`config.mk`:
```
export PLATFORM = asap7
export DESIGN_NAME = rpn_stack_ctrl
export DESIGN_NICKNAME = d
export VERILOG_FILES = /design/src/rtl/rpn_stack_ctrl.sv
export SDC_FILE = /design/constraint.sdc
export NUM_CORES = 1
export LEC_CHECK = 0
export ABC_AREA = 1
export BUFFER_PORTS_ARGS = -buffer_cell BUFx2_ASAP7_75t_R
export CAP_MARGIN = 20
export CORE_ASPECT_RATIO = 0.7
export CORE_UTILIZATION = 58
export CORNER = BC
export CTS_BUF_LIST = BUFx4_ASAP7_75t_R BUFx8_ASAP7_75t_R
export CTS_CLUSTER_SIZE = 20
export DETAILED_ROUTE_END_ITERATION = 7
export GPL_ROUTABILITY_DRIVEN = 0
export PLACE_DENSITY = 0.84
export SYNTH_ARGS = -nofsm -noshare
export SYNTH_HDL_FRONTEND = slang
export SYNTH_SLANG_ARGS = --single-unit
```
`constraint.sdc`:
```
# times in ps, capacitances in fF
create_clock -name clk -period 235 [get_ports clk]
set_input_delay 47 -clock clk [delete_from_list [all_inputs] [get_ports clk]]
set_output_delay 47 -clock clk [all_outputs]
set_load 1 [all_outputs]
```
`src/rtl/rpn_stack_ctrl.sv`:
```
// Postfix token sequencer driving an external Stack: operands are pushed, and operators
// pop two entries, combine them and push the result. Overflow/underflow raise a sticky error.
module rpn_stack_ctrl #(
  parameter  int BANDWIDTH = 4,
  parameter  int DEPTH     = 8,
  localparam int CW        = $clog2(DEPTH + 1)
) (
  input  logic                 clk,
  input  logic                 rstn,
  input  logic                 tok_valid,
  output logic                 tok_ready,
  input  logic                 tok_is_op,
  input  logic [BANDWIDTH-1:0] tok_data,
  output logic                 s_push,
  output logic                 s_pop,
  output logic [BANDWIDTH-1:0] s_data_in,
  input  logic [BANDWIDTH-1:0] s_data_out,
  input  logic                 s_full,
  input  logic                 s_empty,
  output logic                 res_valid,
  output logic [BANDWIDTH-1:0] res_data,
  output logic                 err,
  output logic [1:0]           err_code,
  output logic [2:0]           dbg_state,
  output logic [CW-1:0]        dbg_cnt
);

  // Token handshake: a token transfers on the rising edge where tok_valid && tok_ready;
  // tok_ready is high only in IDLE, and the token fields must be stable while tok_valid is high.
  typedef enum logic [2:0] {
    IDLE    = 3'd0,
    PUSH_OP = 3'd1,
    POP_B   = 3'd2,
    CAP_B   = 3'd3,
    POP_A   = 3'd4,
    CAP_A   = 3'd5,
    PUSH_R  = 3'd6
  } state_t;

  state_t               r_state;
  state_t               w_next;
  logic [CW-1:0]        r_cnt;
  logic [BANDWIDTH-1:0] r_b;
  logic [1:0]           r_op;
  logic                 r_s_push;
  logic                 r_s_pop;
  logic [BANDWIDTH-1:0] r_s_data_in;
  logic                 r_res_valid;
  logic [BANDWIDTH-1:0] r_res_data;
  logic                 r_err;
  logic [1:0]           r_err_code;

  logic                 w_accept;
  logic                 w_ovf;
  logic                 w_unf;
  logic [BANDWIDTH-1:0] w_a;
  logic [BANDWIDTH-1:0] w_alu;

  assign tok_ready = rstn && (r_state == IDLE);
  assign s_push    = r_s_push;
  assign s_pop     = r_s_pop;
  assign s_data_in = r_s_data_in;
  assign res_valid = r_res_valid;
  assign res_data  = r_res_data;
  assign err       = r_err;
  assign err_code  = r_err_code;
  assign dbg_state = r_state;
  assign dbg_cnt   = r_cnt;

  // The deeper operand is consumed straight from the Stack in CAP_A, so the
  // result is ready to be registered on the same edge that captures it.
  assign w_a = s_data_out;

  always_comb begin
    w_alu = '0;
    case (r_op)
      2'b00:   w_alu = w_a + r_b;
      2'b01:   w_alu = w_a - r_b;
      2'b10:   w_alu = w_a & r_b;
      default: w_alu = w_a ^ r_b;
    endcase
  end

  always_comb begin
    w_accept = tok_valid && (r_state == IDLE);
    w_ovf    = w_accept && !tok_is_op && ((r_cnt == CW'(DEPTH)) || s_full);
    w_unf    = w_accept &&  tok_is_op && ((r_cnt < CW'(2)) || s_empty);
    w_next   = r_state;
    case (r_state)
      IDLE: begin
        if (w_accept && !tok_is_op && !w_ovf) w_next = PUSH_OP;
        if (w_accept &&  tok_is_op && !w_unf) w_next = POP_B;
      end
      PUSH_OP: w_next = IDLE;
      POP_B:   w_next = CAP_B;
      CAP_B:   w_next = POP_A;
      POP_A:   w_next = CAP_A;
      CAP_A:   w_next = PUSH_R;
      PUSH_R:  w_next = IDLE;
      default: w_next = IDLE;
    endcase
  end

  always_ff @(posedge clk or negedge rstn) begin
    if (!rstn) begin
      r_state     <= IDLE;
      r_cnt       <= '0;
      r_b         <= '0;
      r_op        <= '0;
      r_s_push    <= 1'b0;
      r_s_pop     <= 1'b0;
      r_s_data_in <= '0;
      r_res_valid <= 1'b0;
      r_res_data  <= '0;
      r_err       <= 1'b0;
      r_err_code  <= 2'b00;
    end else begin
      r_state     <= w_next;
      r_s_push    <= (w_next == PUSH_OP) || (w_next == PUSH_R);
      r_s_pop     <= (w_next == POP_B) || (w_next == POP_A);
      r_res_valid <= (w_next == PUSH_R);
      if (w_next == PUSH_OP) r_s_data_in <= tok_data;
      if (w_next == PUSH_R) begin
        r_s_data_in <= w_alu;
        r_res_data  <= w_alu;
      end
      if (w_next == POP_B) r_op <= tok_data[1:0];
      if (r_state == CAP_B) r_b <= s_data_out;
      case ({r_s_push, r_s_pop})
        2'b10:   r_cnt <= r_cnt + CW'(1);
        2'b01:   r_cnt <= r_cnt - CW'(1);
        default: r_cnt <= r_cnt;
      endcase
      // Only the first error is recorded; later ones leave the flag and code alone.
      if (!r_err && (w_ovf || w_unf)) begin
        r_err      <= 1'b1;
        r_err_code <= w_ovf ? 2'b01 : 2'b10;
      end
    end
  end

endmodule

```
`asap7_excerpts/config.mk`:
```
# Excerpt of asap7/config.mk
# A value set with ?= is a default, which the design's own settings replace.
export DONT_USE_CELLS          = *x1p*_ASAP7* *xp*_ASAP7*
export DONT_USE_CELLS          += SDF* ICG*
export IO_PLACER_H             ?= M4
export IO_PLACER_V             ?= M5
export MIN_ROUTING_LAYER       ?= M2
export MIN_CLK_ROUTING_LAYER   ?= M4
export MAX_ROUTING_LAYER       ?= M7
```
`asap7_excerpts/tech.lef`:
```
# Excerpt of asap7/lef/asap7_tech_1x_201209.lef
LAYER M2
  TYPE ROUTING ;
  DIRECTION HORIZONTAL ;
  WIDTH 0.018 ;
  PITCH 0.045 0.036 ;
END M2
LAYER M3
  TYPE ROUTING ;
  DIRECTION VERTICAL ;
  PITCH 0.036 ;
  WIDTH 0.018 ;
END M3
LAYER M4
  TYPE ROUTING ;
  DIRECTION HORIZONTAL ;
  PITCH 0.048 ;
  WIDTH 0.024 ;
END M4
LAYER M5
  TYPE ROUTING ;
  DIRECTION VERTICAL ;
  PITCH 0.048 ;
  WIDTH 0.024 ;
END M5
LAYER M6
  TYPE ROUTING ;
  DIRECTION HORIZONTAL ;
  PITCH 0.064 ;
  WIDTH 0.032 ;
END M6
LAYER M7
  TYPE ROUTING ;
  DIRECTION VERTICAL ;
  PITCH 0.064 ;
  WIDTH 0.032 ;
  TYPE ROUTING ;
  DIRECTION VERTICAL ;
END M7
# Excerpt of asap7/lef/asap7sc7p5t_28_R_1x_220121a.lef
SITE asap7sc7p5t
  CLASS CORE ;
  SIZE 0.054 BY 0.270 ;
END asap7sc7p5t
```
`asap7_excerpts/setRC.tcl`:
```
# Excerpt of asap7/setRC.tcl
# Resistance in kohm and capacitance in fF, per um of wire. Final timing uses extracted values instead.
set_layer_rc -layer M2 -resistance 4.62311E-02 -capacitance 1.84542E-01
set_layer_rc -layer M3 -resistance 3.63251E-02 -capacitance 1.53955E-01
set_layer_rc -layer M4 -resistance 2.03083E-02 -capacitance 1.89434E-01
set_layer_rc -layer M5 -resistance 1.93005E-02 -capacitance 1.71593E-01
set_layer_rc -layer M6 -resistance 1.18619E-02 -capacitance 1.76146E-01
set_layer_rc -layer M7 -resistance 1.25311E-02 -capacitance 1.47030E-01
set_wire_rc -signal -resistance 3.23151E-02 -capacitance 1.73323E-01
set_wire_rc -clock -resistance 5.13971E-02 -capacitance 1.44549E-01
```
`asap7_excerpts/cells.lib`:
```
/* Excerpt of the cell library that the flow read, with its values unchanged. It holds, for a
   selection of cell families, the type with the most instances after synthesis of run 1. It also
   covers part of the worst setup path after layout of run 1. Delay tables are given for some arcs
   of that path, cut to the rows and columns near its slews and loads. Where several tables fit an
   arc's edges, the slowest sets its delay; tables that set no delay on this path are left out.
   Further tables are examples, with their first few index points only. Units and nominal
   conditions, the same in each file, are given once. Everything else is left out. */
/* asap7/lib/NLDM/asap7sc7p5t_AO_RVT_FF_nldm_211120.lib.gz */
library (asap7sc7p5t_AO_RVT_FF_nldm_211120) {
  delay_model : table_lookup;
  capacitive_load_unit (1,ff);
  leakage_power_unit : "1pW";
  time_unit : "1ps";
  voltage_unit : "1V";
  nom_temperature : 0;
  nom_voltage : 0.77;
  operating_conditions (PVT_0P77V_0C) {
    process : 1;
    temperature : 0;
    voltage : 0.77;
  }
  lu_table_template (delay_template_7x7_x1) {
    variable_1 : input_net_transition;
    variable_2 : total_output_net_capacitance;
  }
  cell (AO21x1_ASAP7_75t_R) {
    area : 0.08748;
    pin (Y) {
      direction : output;
      function : "(A1 * A2) + (B)";
      timing () {
        related_pin : "A2";
        timing_sense : positive_unate;
        timing_type : combinational;
        cell_rise (delay_template_7x7_x1) {
          index_1 ("10, 20, 40");
          index_2 ("0.72, 1.44");
          values ( \
            "13.773, 16.0403", \
            "15.9433, 18.2661", \
            "18.6427, 20.9522" \
          );
        }
      }
    }
    pin (A1) {
      direction : input;
      capacitance : 0.620008;
    }
    pin (A2) {
      direction : input;
      capacitance : 0.634173;
    }
    pin (B) {
      direction : input;
      capacitance : 0.634463;
    }
  }
}
/* asap7/lib/NLDM/asap7sc7p5t_INVBUF_RVT_FF_nldm_220122.lib.gz */
library (asap7sc7p5t_INVBUF_RVT_FF_nldm_211120) {
  lu_table_template (delay_template_7x7_x1) {
    variable_1 : input_net_transition;
    variable_2 : total_output_net_capacitance;
  }
  cell (INVx1_ASAP7_75t_R) {
    area : 0.04374;
    leakage_power () {
      value : 32.6162;
    }
    pin (Y) {
      direction : output;
      function : "!A";
    }
    pin (A) {
      direction : input;
      capacitance : 0.683716;
    }
  }
  cell (INVx2_ASAP7_75t_R) {
    area : 0.05832;
    pin (Y) {
      direction : output;
      function : "!A";
      timing () {
        related_pin : "A";
        timing_sense : negative_unate;
        timing_type : combinational;
        cell_fall (delay_template_7x7_x1) {
          index_1 ("10, 20");
          index_2 ("1.44, 2.88, 5.76, 11.52");
          values ( \
            "5.5889, 7.70026, 11.1566, 17.8942", \
            "7.02784, 9.84565, 14.151, 21.0103" \
          );
        }
      }
    }
    pin (A) {
      direction : input;
      capacitance : 1.32045;
    }
  }
}
/* asap7/lib/NLDM/asap7sc7p5t_OA_RVT_FF_nldm_211120.lib.gz */
library (asap7sc7p5t_OA_RVT_FF_nldm_211120) {
  lu_table_template (delay_template_7x7_x1) {
    variable_1 : input_net_transition;
    variable_2 : total_output_net_capacitance;
  }
  cell (OAI22x1_ASAP7_75t_R) {
    area : 0.1458;
    pin (Y) {
      direction : output;
      function : "(!A1 * !A2) + (!B1 * !B2)";
      timing () {
        related_pin : "B2";
        timing_sense : negative_unate;
        timing_type : combinational;
        when : "(A1 * A2 * !B1)";
        cell_rise (delay_template_7x7_x1) {
          index_1 ("20, 40");
          index_2 ("0.72, 1.44");
          values ( \
            "13.3828, 15.5821", \
            "17.3415, 20.1724" \
          );
        }
      }
    }
    pin (A1) {
      direction : input;
      capacitance : 1.19764;
    }
    pin (A2) {
      direction : input;
      capacitance : 1.33519;
    }
    pin (B1) {
      direction : input;
      capacitance : 1.10439;
    }
    pin (B2) {
      direction : input;
      capacitance : 1.24926;
    }
  }
}
/* asap7/lib/NLDM/asap7sc7p5t_SIMPLE_RVT_FF_nldm_211120.lib.gz */
library (asap7sc7p5t_SIMPLE_RVT_FF_nldm_250407) {
  lu_table_template (delay_template_7x7) {
    variable_1 : input_net_transition;
    variable_2 : total_output_net_capacitance;
  }
  cell (FAx1_ASAP7_75t_R) {
    area : 0.20412;
    pin (CON) {
      direction : output;
      function : "(!A * !B) + (!A * !CI) + (!B * !CI)";
    }
    pin (SN) {
      direction : output;
      function : "(A * B * !CI) + (A * !B * CI) + (!A * B * CI) + (!A * !B * !CI)";
      timing () {
        related_pin : "CON";
        timing_sense : negative_unate;
        timing_type : combinational_fall;
        when : "(A * B * !CI)";
        cell_fall (delay_template_7x7) {
          index_1 ("10, 20, 40, 80");
          index_2 ("0.72, 1.44, 2.88");
          values ( \
            "8.70379, 11.0591, 15.6481", \
            "10.9948, 13.9784, 18.8342", \
            "13.8285, 17.8343, 24.2401", \
            "17.2182, 22.5335, 31.1232" \
          );
        }
      }
    }
    pin (A) {
      direction : input;
      capacitance : 2.04328;
    }
    pin (B) {
      direction : input;
      capacitance : 2.24198;
    }
    pin (CI) {
      direction : input;
      capacitance : 1.65129;
    }
  }
  cell (NAND2x2_ASAP7_75t_R) {
    area : 0.1458;
    pin (Y) {
      direction : output;
      function : "(!A) + (!B)";
      timing () {
        related_pin : "A";
        timing_sense : negative_unate;
        timing_type : combinational;
        cell_rise (delay_template_7x7) {
          index_1 ("40, 80, 160");
          index_2 ("1.44, 2.88");
          values ( \
            "16.3774, 19.5022", \
            "22.4811, 26.5498", \
            "31.7285, 37.1278" \
          );
        }
      }
    }
    pin (A) {
      direction : input;
      capacitance : 2.09909;
    }
    pin (B) {
      direction : input;
      capacitance : 2.22176;
    }
  }
  cell (NOR2x1_ASAP7_75t_R) {
    area : 0.08748;
    cell_leakage_power : 45.8729;
    leakage_power () {
      value : 45.8729;
    }
    pin (Y) {
      direction : output;
      function : "(!A * !B)";
    }
    pin (A) {
      direction : input;
      capacitance : 1.08944;
    }
    pin (B) {
      direction : input;
      capacitance : 1.10419;
    }
  }
  cell (NOR2x2_ASAP7_75t_R) {
    area : 0.1458;
    pin (Y) {
      direction : output;
      function : "(!A * !B)";
      timing () {
        related_pin : "B";
        timing_sense : negative_unate;
        timing_type : combinational;
        cell_fall (delay_template_7x7) {
          index_1 ("5, 10, 20, 40");
          index_2 ("1.44, 2.88, 5.76");
          values ( \
            "5.86813, 7.70801, 11.1926", \
            "7.20706, 9.18673, 12.7118", \
            "8.93499, 11.553, 15.7468", \
            "11.2469, 14.6501, 20.1329" \
          );
        }
      }
    }
    pin (A) {
      direction : input;
      capacitance : 2.10831;
    }
    pin (B) {
      direction : input;
      capacitance : 2.22658;
    }
  }
}
/* asap7/lib/NLDM/asap7sc7p5t_SEQ_RVT_FF_nldm_220123.lib */
library (asap7sc7p5t_SEQ_RVT_FF_nldm_220123) {
  lu_table_template (delay_template_7x7) {
    variable_1 : input_net_transition;
    variable_2 : total_output_net_capacitance;
  }
  power_lut_template (passive_power_template_7x1) {
    variable_1 : input_transition_time;
  }
  cell (DFFASRHQNx1_ASAP7_75t_R) {
    area : 0.37908;
    leakage_power () {
      value : 190.671;
    }
    pin (QN) {
      direction : output;
      function : "IQN";
      timing () {
        related_pin : "CLK";
        timing_sense : non_unate;
        timing_type : rising_edge;
        cell_fall (delay_template_7x7) {
          index_1 ("20, 40");
          index_2 ("2.88, 5.76, 11.52, 23.04");
          values ( \
            "51.0991, 60.73, 76.2625, 103.966", \
            "55.2367, 64.8754, 80.4174, 108.155" \
          );
        }
      }
    }
    pin (CLK) {
      direction : input;
      capacitance : 0.503152;
      internal_power () {
        when : "(!D * !RESETN * !SETN * !QN)";
        rise_power (passive_power_template_7x1) {
          index_1 ("5, 10, 20");
          values ( \
            "0.3345, 0.32966, 0.324972" \
          );
        }
      }
    }
    pin (D) {
      direction : input;
      capacitance : 0.623429;
    }
    pin (RESETN) {
      direction : input;
      capacitance : 0.802909;
    }
    pin (SETN) {
      direction : input;
      capacitance : 1.16446;
    }
    ff (IQN,IQNN) {
      clear : "!SETN";
      clocked_on : "CLK";
      next_state : "!D";
      preset : "!RESETN";
    }
  }
}
```
### After elaboration in Yosys (flattened, before gate mapping)

Cells that the tools add are included.

* register bits after elaboration: 27
* bits of input ports: 14
* output and inout bits: 22

* $add $sub $neg: 4
* order comparisons: 1
* equal/unequal tests: 13
* muxes and demuxes: 8
* bitwise operators: 2
* reductions and logical operators: 22

Operator list (number)
* 3-bit one-hot mux with 5 select lines: 1
* 3-bit equality test, second input constant: 4
* 4-bit one-hot mux with 3 select lines: 1
* 3-bit by 2-bit equality test with 1-bit output, second input constant: 3
* 1-bit logical AND: 9
* 4-bit 2-to-1 mux: 2
* 4-bit one-hot mux with 2 select lines: 1
* 3-bit 2-to-1 mux: 2
* 1-bit logical OR: 5
* 4-bit by 1-bit adder with 4-bit output, second input constant: 1
* 4-bit adder: 1
* 4-bit bitwise AND: 1
* 2-bit by 1-bit equality test with 1-bit output, second input constant: 2
* 2-bit equality test, second input constant: 2
* 4-bit equality test, second input constant: 1
* 1-bit logical NOT: 4
* 4-bit by 2-bit less-than comparator with 1-bit output, second input constant: 1
* 2-bit nonzero test: 2
* 4-bit by 1-bit subtractor with 4-bit output, second input constant: 1
* 4-bit subtractor: 1
* 4-bit bitwise XOR: 1
* 3-bit by 1-bit equality test with 1-bit output, second input constant: 1
* 3-bit logical NOT: 1
* 2-bit logical NOT: 1
* 2-bit 2-to-1 mux: 1

### Logic depth before layout (Yosys ltp)

Gate-level depths: netlist of run 1.

* depth after elaboration: 12
* depth in mapped cells: 11
* depth with buffers taken out: 11

### Least setup slack after synthesis of run 1

Ideal clock, no wire load.

* path kind: register to register
* start: reg r_b[1]
* end: reg r_s_data_in[1] (netlist: s_data_in[1])
* setup time: 14.7 ps
* data arrival time: 200.8 ps
* data required time: 220.3 ps
* slack: 19.4 ps
* cell stages (with the launch flop): 10
* buffers on the path: 0
* clock period less this slack: 215.6 ps
* cells stage by stage: DFFASRHQNx1 > INVx1 > NAND3x1 > INVx1 > NOR2x2 > FAx1 > OAI22x1 > OAI21x1 > OAI21x1 > AO21x1

* longest elaborated chain between the ends: 3
* elaborated cells on any way between the ends: 6
* those cells by class: add/sub (2); mux (2); bitwise (2)

Ends and longest elaborated chain
* from (decl): line 43 `logic [BANDWIDTH-1:0] r_b;`
* from (signal assigned): line 128 `if (r_state == CAP_B) r_b <= s_data_out;`
* 4-bit subtractor (tied with other cells): line 78 `2'b01: w_alu = w_a - r_b;`
* 4-bit one-hot mux with 3 select lines (*): line 76 `case (r_op)`
* 4-bit 2-to-1 mux (*): line 123 `if (w_next == PUSH_R) begin`
* to (signal assigned): line 122 `if (w_next == PUSH_OP) r_s_data_in <= tok_data;`
* to (signal assigned): line 124 `r_s_data_in <= w_alu;`
* to (decl): line 47 `logic [BANDWIDTH-1:0] r_s_data_in;`

Every way passes the cells marked *; elsewhere a longest branch is shown, timed or not.
A chain may end at the register's enable or synchronous reset.

### Final worst setup path of run 1

* start: reg r_op[1]
* end: reg r_s_data_in[1] (netlist: s_data_in[1])

* longest elaborated chain between the ends: 3
* elaborated cells on any way between the ends: 5
* those cells by class: eq/ne (2); mux (2); reduce/logical (1)

Ends and longest elaborated chain
* from (decl): line 44 `logic [1:0] r_op;`
* from (signal assigned): line 127 `if (w_next == POP_B) r_op <= tok_data[1:0];`
* 2-bit equality test (tied with other cells): line 76
* 4-bit one-hot mux with 3 select lines (*): line 76
* 4-bit 2-to-1 mux (*): line 123

Marked as above.

### The excerpt's cells in the synthesized netlist of run 1

Instances and area
* INVx1: number 43, total area 1.881 um^2
* DFFASRHQNx1: number 27, total area 10.235 um^2
* NOR2x1: number 25, total area 2.187 um^2
* AO21x1: number 24, total area 2.100 um^2
* NAND2x2: number 5, total area 0.729 um^2
* INVx2: number 3, total area 0.175 um^2
* FAx1: number 2, total area 0.408 um^2
* NOR2x2: number 1, total area 0.146 um^2
* OAI22x1: number 1, total area 0.146 um^2
* types not in the excerpt (21): number 64, total area 7.275 um^2
* total: number 195, total area 25.282 um^2

### Worst setup path after layout of run 1, arc by arc

With extracted wires. A load is pins plus wire; the timer also models wire resistance, so a delay can differ from the table's value at that load.

* path kind: register to register
* clock arrival at the launching flip-flop: 41.1 ps

Arcs
* DFFASRHQNx1: arc CLK->QN, transitions rise->fall, wire delay to the input 0.0 ps, input transition 21.6 ps, fanout 5, load capacitance 6.70 fF, cell delay 63.3 ps
* NAND2x2: arc A->Y, transitions fall->rise, wire delay to the input 0.7 ps, input transition 46.6 ps, fanout 2, load capacitance 2.18 fF, cell delay 19.0 ps
* INVx2: arc A->Y, transitions rise->fall, wire delay to the input 0.2 ps, input transition 20.0 ps, fanout 3, load capacitance 3.23 fF, cell delay 10.3 ps
* NOR2x1: arc A->Y, transitions fall->rise, wire delay to the input 0.1 ps, input transition 12.9 ps, fanout 1, load capacitance 2.28 fF, cell delay 12.8 ps
* NOR2x2: arc B->Y, transitions rise->fall, wire delay to the input 0.2 ps, input transition 17.9 ps, fanout 2, load capacitance 3.47 fF, cell delay 11.8 ps
* FAx1: arc B->CON, transitions fall->rise, wire delay to the input 0.2 ps, input transition 15.0 ps, fanout 1, load capacitance 1.76 fF, cell delay 23.3 ps
* FAx1: arc CON->SN, transitions rise->fall, wire delay to the input 0.0 ps, input transition 35.3 ps, fanout 1, load capacitance 1.29 fF, cell delay 16.1 ps
* OAI22x1: arc B2->Y, transitions fall->rise, wire delay to the input 0.1 ps, input transition 29.8 ps, fanout 1, load capacitance 1.22 fF, cell delay 17.0 ps
* OAI21x1: arc A2->Y, transitions rise->fall, wire delay to the input 0.1 ps, input transition 21.4 ps, fanout 2, load capacitance 2.91 fF, cell delay 13.5 ps
* OAI21x1: arc B->Y, transitions fall->rise, wire delay to the input 0.2 ps, input transition 21.7 ps, fanout 1, load capacitance 0.85 fF, cell delay 8.0 ps
* AO21x1: arc A2->Y, transitions rise->rise, wire delay to the input 0.1 ps, input transition 13.6 ps, fanout 1, load capacitance 0.67 fF, cell delay 14.4 ps

* data arrival time: 252.7 ps
* data required time: 263.9 ps
* slack: 11.2 ps

==> results of run 1 <==
cells in the mapped netlist:
cell and n:
AOI21x1 5, OA211x2 1, NAND2x2 5, INVx1 43
NOR2x2 1, INVx3 1, NAND3x1 3, DFFASRHQNx1 27
OA22x2 1, BUFx3 1, XOR2x2 5, XNOR2x1 1
AO21x1 24, OAI21x1 11, AND5x1 2, BUFx6f 3
AO32x1 1, NAND2x1 10, AND3x1 4, XNOR2x2 2
OA21x2 7, NOR2x1 25, FAx1 2, BUFx2 1
INVx2 3, OAI22x1 1, OR2x2 1, AND4x1 1
AND2x2 2, TIEHIx1 1
flip-flops by register name (all words and copies together) (netlist names):
| name | cells |
|---|---|
| dbg_cnt | 4 |
| r_b | 4 |
| res_data | 4 |
| s_data_in | 4 |
| dbg_state | 3 |
| err_code | 2 |
| r_op | 2 |
| err | 1 |
| res_valid | 1 |
| s_pop | 1 |
| s_push | 1 |
cells by family (layout without fill, tap and decap cells):
logic type	after synthesis	in the layout	share of synthesized area, %
AOI/OAI and AO/OA	51	51	20.6
xor gates and xnor gates	8	8	5.13
adders and majority gates	2	2	1.61
buffers and inverters	52	93	10.8
DFF	27	27	40.5
other	1	27	0.173
and+or+nand+nor	54	54	21.2
stage by stage:
step	hold slack (ps)	setup slack (ps)	cell area [um^2]	utilization, %	cells
floorplan	30.1	19.4	26.4	-	221
global placement	37.4	20.5	30.2	71.3	298
detailed placement	37.8	15.4	30.2	71.3	298
CTS	19.5	12.9	30.5	72.2	302
global route	18.7	5.44	30.5	72.2	302
finish	18.6	11.2	30.5	72.2	302
per-layer routing:
layer / up-vias / global-route usage [%] / share of wire [%]
M1: 703 / - / -
M2: 927 / 19.1 / 38
M3: 119 / 13.5 / 42
M4: 22 / 3.10 / 15
M5: 0 / 1.83 / 3.9
M6: 0 / 0 / 0
M7: - / 0 / 0
final cells by class:
class,instances,area share [%]
Tie cell,27,3.87
Timing Repair Buffer,42,10.4
Tap cell,40,3.82
Inverter,47,6.98
Clock inverter,1,0.191
Clock buffer,3,1.00
Multi-Input combinational cell,115,40.2
Sequential cell,27,33.5
power by group through the flow:
stage          Sequential (W)  Combinational [W]  Clock [W]
2_1_floorplan        0.000334           0.000602          0
3_3_place_gp         0.000340           0.000707          0
3_5_place_dp         0.000342           0.000714          0
4_1_cts              0.000337           0.000716  0.0000856
5_1_grt              0.000342           0.000747  0.0000890
6_report             0.000337           0.000713  0.0000841
worst max path at each step:
stage	from	endpoint	cells after the start
floorplan	r_b[1]	s_data_in[1]	9
global placement	r_op[1]	s_data_in[1]	9
detailed placement	r_op[1]	s_data_in[1]	9
CTS	r_op[1]	s_data_in[1]	9
global route	r_op[1]	s_data_in[1]	9
finish	r_op[1]	s_data_in[1]	9
==> flow_summary.json, run 1 <==
{
  "post-route-period-util_pct": 95.2,
  "seq_area_frac_synth_pct": 40.5,
  "track_usage_pct": 7.55,
  "syn-instance-count": 195,
  "cellPowerDensity_nw_per_um2": 37200,
  "initialDrtViolationCount": 40,
  "start_util_pct": 59.8,
  "clkLatencyLatePin_ps": 41,
  "synth_warnings": 1,
  "endpoint_kind": "register",
  "fillers": 231,
  "num_antenna_cells": 0,
  "clock-root-buffer": "BUFx4",
  "yosysTopAreaCell": "DFFASRHQNx1",
  "critical_path.max_fanout": 5,
  "finalHoldViolCount": 0,
  "io_buffers": 35,
  "path_cells": "NAND2x2, INVx2, NOR2x1, NOR2x2, FAx1, OAI22x1, OAI21x1, OAI21x1, AO21x1",
  "power.internal_w": 0.000639,
  "antenna_left": 0,
  "syn_avg_cell_area_um2": 0.130,
  "cts_setup_buffers": 0,
  "route.detailed.drc": 0,
  "required_ps": 264,
  "switching_share_pct": 43.7,
  "crit_top_cell": "OAI21x1",
  "combPwrFrac_pct": 62.9,
  "fin_setup_tns_ps": 0,
  "setup_viol": 0,
  "synth_area_um2": 25.3,
  "cts_hold_buffers": 0,
  "max_cap_viol_count": 0,
  "synth-seq-cells": 27,
  "grt_pass1_wl_um": 726,
  "fmax_mhz": 4470,
  "run_status": "finished, final reports clean",
  "die_y_um": 7.52,
  "nets": 279,
  "holdPathStages": 2,
  "max_stage_delay_ps": 63,
  "reg2reg_slack_ps": 11,
  "worstPathArrival_ps": 253,
  "crit_type": "register to register",
  "min_to": "r_op[0]",
  "cp_top_family": "flip-flops",
  "rr_worst_depth": 9,
  "finalCriticalPeriod_ps": 224,
  "register_area_um2": 10.2,
  "yosys-top-cells-area": "DFFASRHQNx1, NOR2x1, AO21x1",
  "cts.clk_slew.worst_paths_ps": 22,
  "cts_tree": "done",
  "hold_path.class": "input port to register",
  "worst_pin_slew_ps": 61.8,
  "final_cell_mix": "INVx1, BUFx2, DFFASRHQNx1, TIEHIx1, NOR2x1",
  "hpwl_um": 370,
  "final_common_cell": "INVx1",
  "dr_total_vias": 1771,
  "cp-start-kind": "register",
  "clockBufferDepth": 2,
  "netlist.area_leader.share_pct": 40.5,
  "std_cell_rows": 20,
  "synth_cell_types": 30,
  "leakagePower_nw": 15.4,
  "wire_per_inst_um": 1.45,
  "grt_pass1_vias": 1639,
  "firstDrtPassIters": 3,
  "die_w_um": 9.89,
  "via_per_inst": 5.86,
  "overflow": 0,
  "dieArea_um2": 74.4,
  "drive_above_1_share_pct": 28.6,
  "r2r_start": "r_op[1]",
  "post_cts_resized": 0,
  "wirelength_um": 437,
  "grt_start_max_net_pins": 28,
  "finClkSkew_ps": 3.14,
  "rsz0062_at_grt": "no",
  "wl_m4_um": 67,
  "wl_m3_um": 184,
  "numClockSinks": 27,
  "slew_violations": 0,
  "io_pins": 36,
  "wl_m2_um": 167,
  "p_total_w": 0.00113,
  "slew_headroom_pct": 80.7,
  "min_from": "tok_data[0]",
  "crit_buf_inv": 1,
  "numCtsBuffers": 3,
  "r2r-end": "s_data_in[1]",
  "critPathSlowestCell": "DFFASRHQNx1",
  "htreeDepth": 1,
  "p_clk_share_pct": 7.4,
  "syn2layout_area_growth_pct": 20.7,
  "power.share.sequential_pct": 29.7,
  "coreArea_um2": 42.3,
  "multiInputGateArea_um2": 12.3,
  "peakVddDrop_uv": 10800,
  "p_switching_w": 0.000495
}
No activity file was read; power rests on OpenSTA's default activity.
==> run 2, diff against run 1 <==
Settings changed: PLACE_DENSITY 0.84 to unset, PLACE_DENSITY_LB_ADDON set to 0.2.
==> flow_summary.json, run 2 (synthesized netlist as in run 1, its figures left out) <==
{
  "run_status": "finished, final reports clean",
  "start_util_pct": 59.8,
  "wl_m2_um": 178,
  "route.detailed.drc": 0,
  "post_cts_resized": 0,
  "coreArea_um2": 42.3,
  "antenna_left": 0,
  "io_pins": 36,
  "critPathSlowestCell": "DFFASRHQNx1",
  "holdPathStages": 2,
  "syn2layout_area_growth_pct": 21.2,
  "r2r-end": "s_data_in[1]",
  "max_stage_delay_ps": 53,
  "finalHoldViolCount": 0,
  "die_y_um": 7.52,
  "placed_cells_incl_taps": 297,
  "grt_pass1_wl_um": 733,
  "cp-start-kind": "register",
  "die_w_um": 9.89,
  "r2r_start": "r_op[0]",
  "num_antenna_cells": 0,
  "fillers": 240,
  "grt_pass1_vias": 1641,
  "cp_top_family": "flip-flops",
  "min_to": "r_op[0]",
  "numCtsBuffers": 3,
  "post-route-period-util_pct": 96.7,
  "required_ps": 265,
  "fin_setup_tns_ps": 0,
  "endpoint_kind": "register",
  "peakVddDrop_uv": 9670,
  "clock-root-buffer": "BUFx4",
  "grt_start_max_net_pins": 28,
  "overflow": 0,
  "cts.clk_slew.worst_paths_ps": 21,
  "reg2reg_slack_ps": 8,
  "hold_path.class": "input port to register",
  "max_cap_viol_count": 0,
  "wirelength_um": 437,
  "crit_buf_inv": 2,
  "setup_viol": 0,
  "clkLatencyLatePin_ps": 42,
  "hpwl_um": 367,
  "dr_total_vias": 1767,
  "path_cells": "INVx2, NAND2x2, INVx2, NOR2x1, NOR2x2, FAx1, OAI22x1, OAI21x1, OAI21x1, AO21x1",
  "clockBufferDepth": 2,
  "multiInputGateArea_um2": 12.3,
  "cts_tree": "done",
  "leakagePower_nw": 15.5,
  "fmax_mhz": 4400,
  "finClkSkew_ps": 2.76,
  "fin_cells": 303,
  "critical_path.max_fanout": 3,
  "slew_headroom_pct": 80.7,
  "wl_m4_um": 60,
  "wire_per_inst_um": 1.44,
  "worstPathArrival_ps": 257,
  "nets": 280,
  "final_cell_mix": "INVx1, BUFx2, DFFASRHQNx1, TIEHIx1, NOR2x1",
  "slew_violations": 0,
  "register_area_um2": 10.2,
  "numClockSinks": 27,
  "crit_type": "register to register",
  "finalCriticalPeriod_ps": 227,
  "rr_worst_depth": 10,
  "dieArea_um2": 74.4,
  "initialDrtViolationCount": 17,
  "drive_above_1_share_pct": 28.9,
  "worst_pin_slew_ps": 61.7,
  "min_from": "tok_data[0]",
  "firstDrtPassIters": 3,
  "std_cell_rows": 20,
  "wl_m3_um": 182,
  "via_per_inst": 5.83,
  "htreeDepth": 1,
  "cellPowerDensity_nw_per_um2": 37400,
  "final_common_cell": "INVx1",
  "io_buffers": 35,
  "track_usage_pct": 7.51
}
==> run 2: area by class of cell <==
| type | instances | area share [%] |
|---|---|---|
| timing repair buffer | 43 | 10.6 |
| tap | 40 | 3.81 |
| multi-input combinational | 115 | 40.1 |
| tie | 27 | 3.86 |
| clock buffer | 3 | 1.00 |
| sequential | 27 | 33.4 |
| clock inverter | 1 | 0.286 |
| inverter | 47 | 6.95 |
==> run 2: timing repair <==
action / CTS / global route
setup buffers: 0 / 2
hold endpoints to repair: 0 / 0
endpoints found under the setup margin: 0 / 1
hold buffers: 0 / 0
==> run 2: worst max path at each step <==
stage | from | endpoint | slack (ps) | depth (start not counted)
finish | r_op[0] | s_data_in[1] | 8 | 10
global route | r_op[0] | s_data_in[1] | -0.4 | 10
floorplan | r_b[1] | s_data_in[1] | 19 | 9
global placement | r_op[0] | s_data_in[1] | 15 | 10
detailed placement | r_op[1] | s_data_in[1] | 11 | 9
CTS | r_op[1] | s_data_in[1] | 8 | 9
==> run 2: where the power goes <==
part	switching, W	internal (W)	total (W)
combinational	0.000380	0.000343	0.000724
clock	0.0000552	0.0000338	0.0000889
sequential	0.0000657	0.000267	0.000332
total	0.000501	0.000644	0.00114
==> run 2: stage by stage <==
step                      total power (W)  hold WS [ps]  utilization [%]  setup slack [ps]  cell area, um^2
after floorplan                  0.000936          30.1                -              19.4             26.4
after global placement            0.00104          37.3             71.1              14.6             30.1
after detailed placement          0.00105          37.3             71.1              11.3             30.1
after CTS                         0.00114          18.7             72.0              7.72             30.5
after global routing              0.00119          18.4             72.4            -0.436             30.6
final                             0.00114          19.1             72.4              7.68             30.6
==> run 2: routing by layer <==
layer | track usage (%) | vias to the layer above | part of all wire, %
M1 | - | 705 | -
M2 | 19.3 | 920 | 41
M3 | 13.0 | 122 | 42
M4 | 2.99 | 20 | 14
M5 | 2.00 | 0 | 3.4
M6 | 0 | 0 | 0
M7 | 0 | - | 0
==> run 3, diff against run 2 <==
Settings changed: CORE_MARGIN set to 2, RECOVER_POWER set to 25.
==> flow_summary.json, run 3 (synthesized netlist as in run 1, its figures left out) <==
{
  "run_status": "finished, final reports clean",
  "cp-startpoint": "r_op[0]",
  "p_clk_share_pct": 7.6,
  "leakagePower_nw": 15.6,
  "switching_share_pct": 43.6,
  "syn2layout_area_growth_pct": 21.6,
  "placed_cells_incl_taps": 295,
  "r2r_start": "r_op[0]",
  "combPwrFrac_pct": 63.4,
  "start_util_pct": 62.9,
  "via_per_inst": 5.86,
  "cts.clk_slew.worst_paths_ps": 21,
  "grt_pass1_vias": 1631,
  "dr_total_vias": 1775,
  "slew_headroom_pct": 72.8,
  "setup_viol": 0,
  "num_antenna_cells": 0,
  "worstPathArrival_ps": 256,
  "cellPowerDensity_nw_per_um2": 37600,
  "final_cell_mix": "INVx1, BUFx2, DFFASRHQNx1, TIEHIx1, NOR2x1",
  "io_pins": 36,
  "crit_buf_inv": 2,
  "coreArea_um2": 40.2,
  "wire_per_inst_um": 1.58,
  "numClockSinks": 27,
  "drive_above_1_share_pct": 29.4,
  "worst_pin_slew_ps": 87.0,
  "hpwl_um": 407,
  "fin_setup_tns_ps": 0,
  "power.internal_w": 0.000652,
  "nets": 282,
  "firstDrtPassIters": 3,
  "power.share.sequential_pct": 29.0,
  "io_buffers": 35,
  "path_cells": "INVx2, NAND2x2, INVx2, NOR2x1, NOR2x2, FAx1, OAI22x1, OAI21x1, OAI21x1, AO21x1",
  "htreeDepth": 1,
  "slew_violations": 0,
  "clock-root-buffer": "BUFx4",
  "endpoint_kind": "register",
  "initialDrtViolationCount": 48,
  "wirelength_um": 479,
  "max_cap_viol_count": 0,
  "cp_top_family": "compound AO/OA/AOI/OAI gates",
  "cts_tree": "done",
  "clockBufferDepth": 2,
  "clkLatencyLatePin_ps": 41,
  "die_w_um": 11.9,
  "place_area_um2": 30.0,
  "fmax_mhz": 4410,
  "overflow": 0,
  "numCtsBuffers": 3,
  "hold_path.class": "input port to register",
  "grt_pass1_wl_um": 789,
  "route.detailed.drc": 0,
  "die_y_um": 9.52,
  "finalCriticalPeriod_ps": 227,
  "critical_path.max_fanout": 3,
  "design_area_um2": 30.7,
  "antenna_left": 0,
  "rsz0062_at_grt": "no",
  "min_from": "tok_data[0]",
  "track_usage_pct": 5.30,
  "peakVddDrop_uv": 9060,
  "dieArea_um2": 113,
  "finClkSkew_ps": 2.48,
  "final_common_cell": "INVx1",
  "cts_hold_buffers": 0,
  "required_ps": 264,
  "crit_type": "register to register",
  "std_cell_rows": 19,
  "max_stage_delay_ps": 52,
  "fin_cells": 303,
  "finalHoldViolCount": 0,
  "grt_start_max_net_pins": 28,
  "post-route-period-util_pct": 96.4,
  "p_switching_w": 0.000503,
  "whs_ps": 18.9,
  "cp-start-kind": "register",
  "critPathSlowestCell": "DFFASRHQNx1"
}
## run 3: power by group through the flow
stage               registers (W)  clock network [W]  logic, W
floorplan                0.000334                  0  0.000602
global placement         0.000340                  0  0.000707
detailed placement       0.000341                  0  0.000713
CTS                      0.000336          0.0000885  0.000715
global route             0.000340          0.0000916  0.000770
finish                   0.000335          0.0000883  0.000732
## run 3: final timing paths
path	slack, ps	cells past startpoint	end
hold reg to reg	38	1	res_data[3]
hold / removal	19	2	r_op[0]
setup / recovery	8	10	s_data_in[1]
max in group asynchronous	185	2	dbg_cnt[0]
setup reg to reg	8	10	s_data_in[1]
min in group asynchronous	29	2	dbg_cnt[3]
## run 3: timing repair
action                                  CTS  global route
endpoints found under the setup margin    0             1
setup buffers                             0             4
gates resized for setup                   0             0
## run 3: final cells by class
type / instances / area (um^2)
Clock buffer: 3 / 0.306
Clock inverter: 1 / 0.0875
Fill cell: 210 / 9.43
Inverter: 47 / 2.13
Multi-Input combinational cell: 115 / 12.3
Sequential cell: 27 / 10.2
Tap cell: 38 / 1.11
Tie cell: 27 / 1.18
Timing Repair Buffer: 45 / 3.41
## run 3: layer usage
layer / global-route usage (%) / wire [um]
M2: 13.4 / 192
M3: 8.99 / 196
M4: 2.58 / 72
M5: 1.04 / 19
M6: 0 / 0
M7: 0 / 0
## run 3: through the flow
| stage | util (%) | setup slack [ps] | total power (W) |
|---|---|---|---|
| finish | 76.5 | 8.46 | 0.00115 |
| global route | 76.5 | 0.267 | 0.00120 |
| CTS | 75.7 | 3.32 | 0.00114 |
| detailed placement | 74.7 | 6.35 | 0.00105 |
| global placement | 74.7 | 14.7 | 0.00105 |
| floorplan | - | 19.4 | 0.000936 |
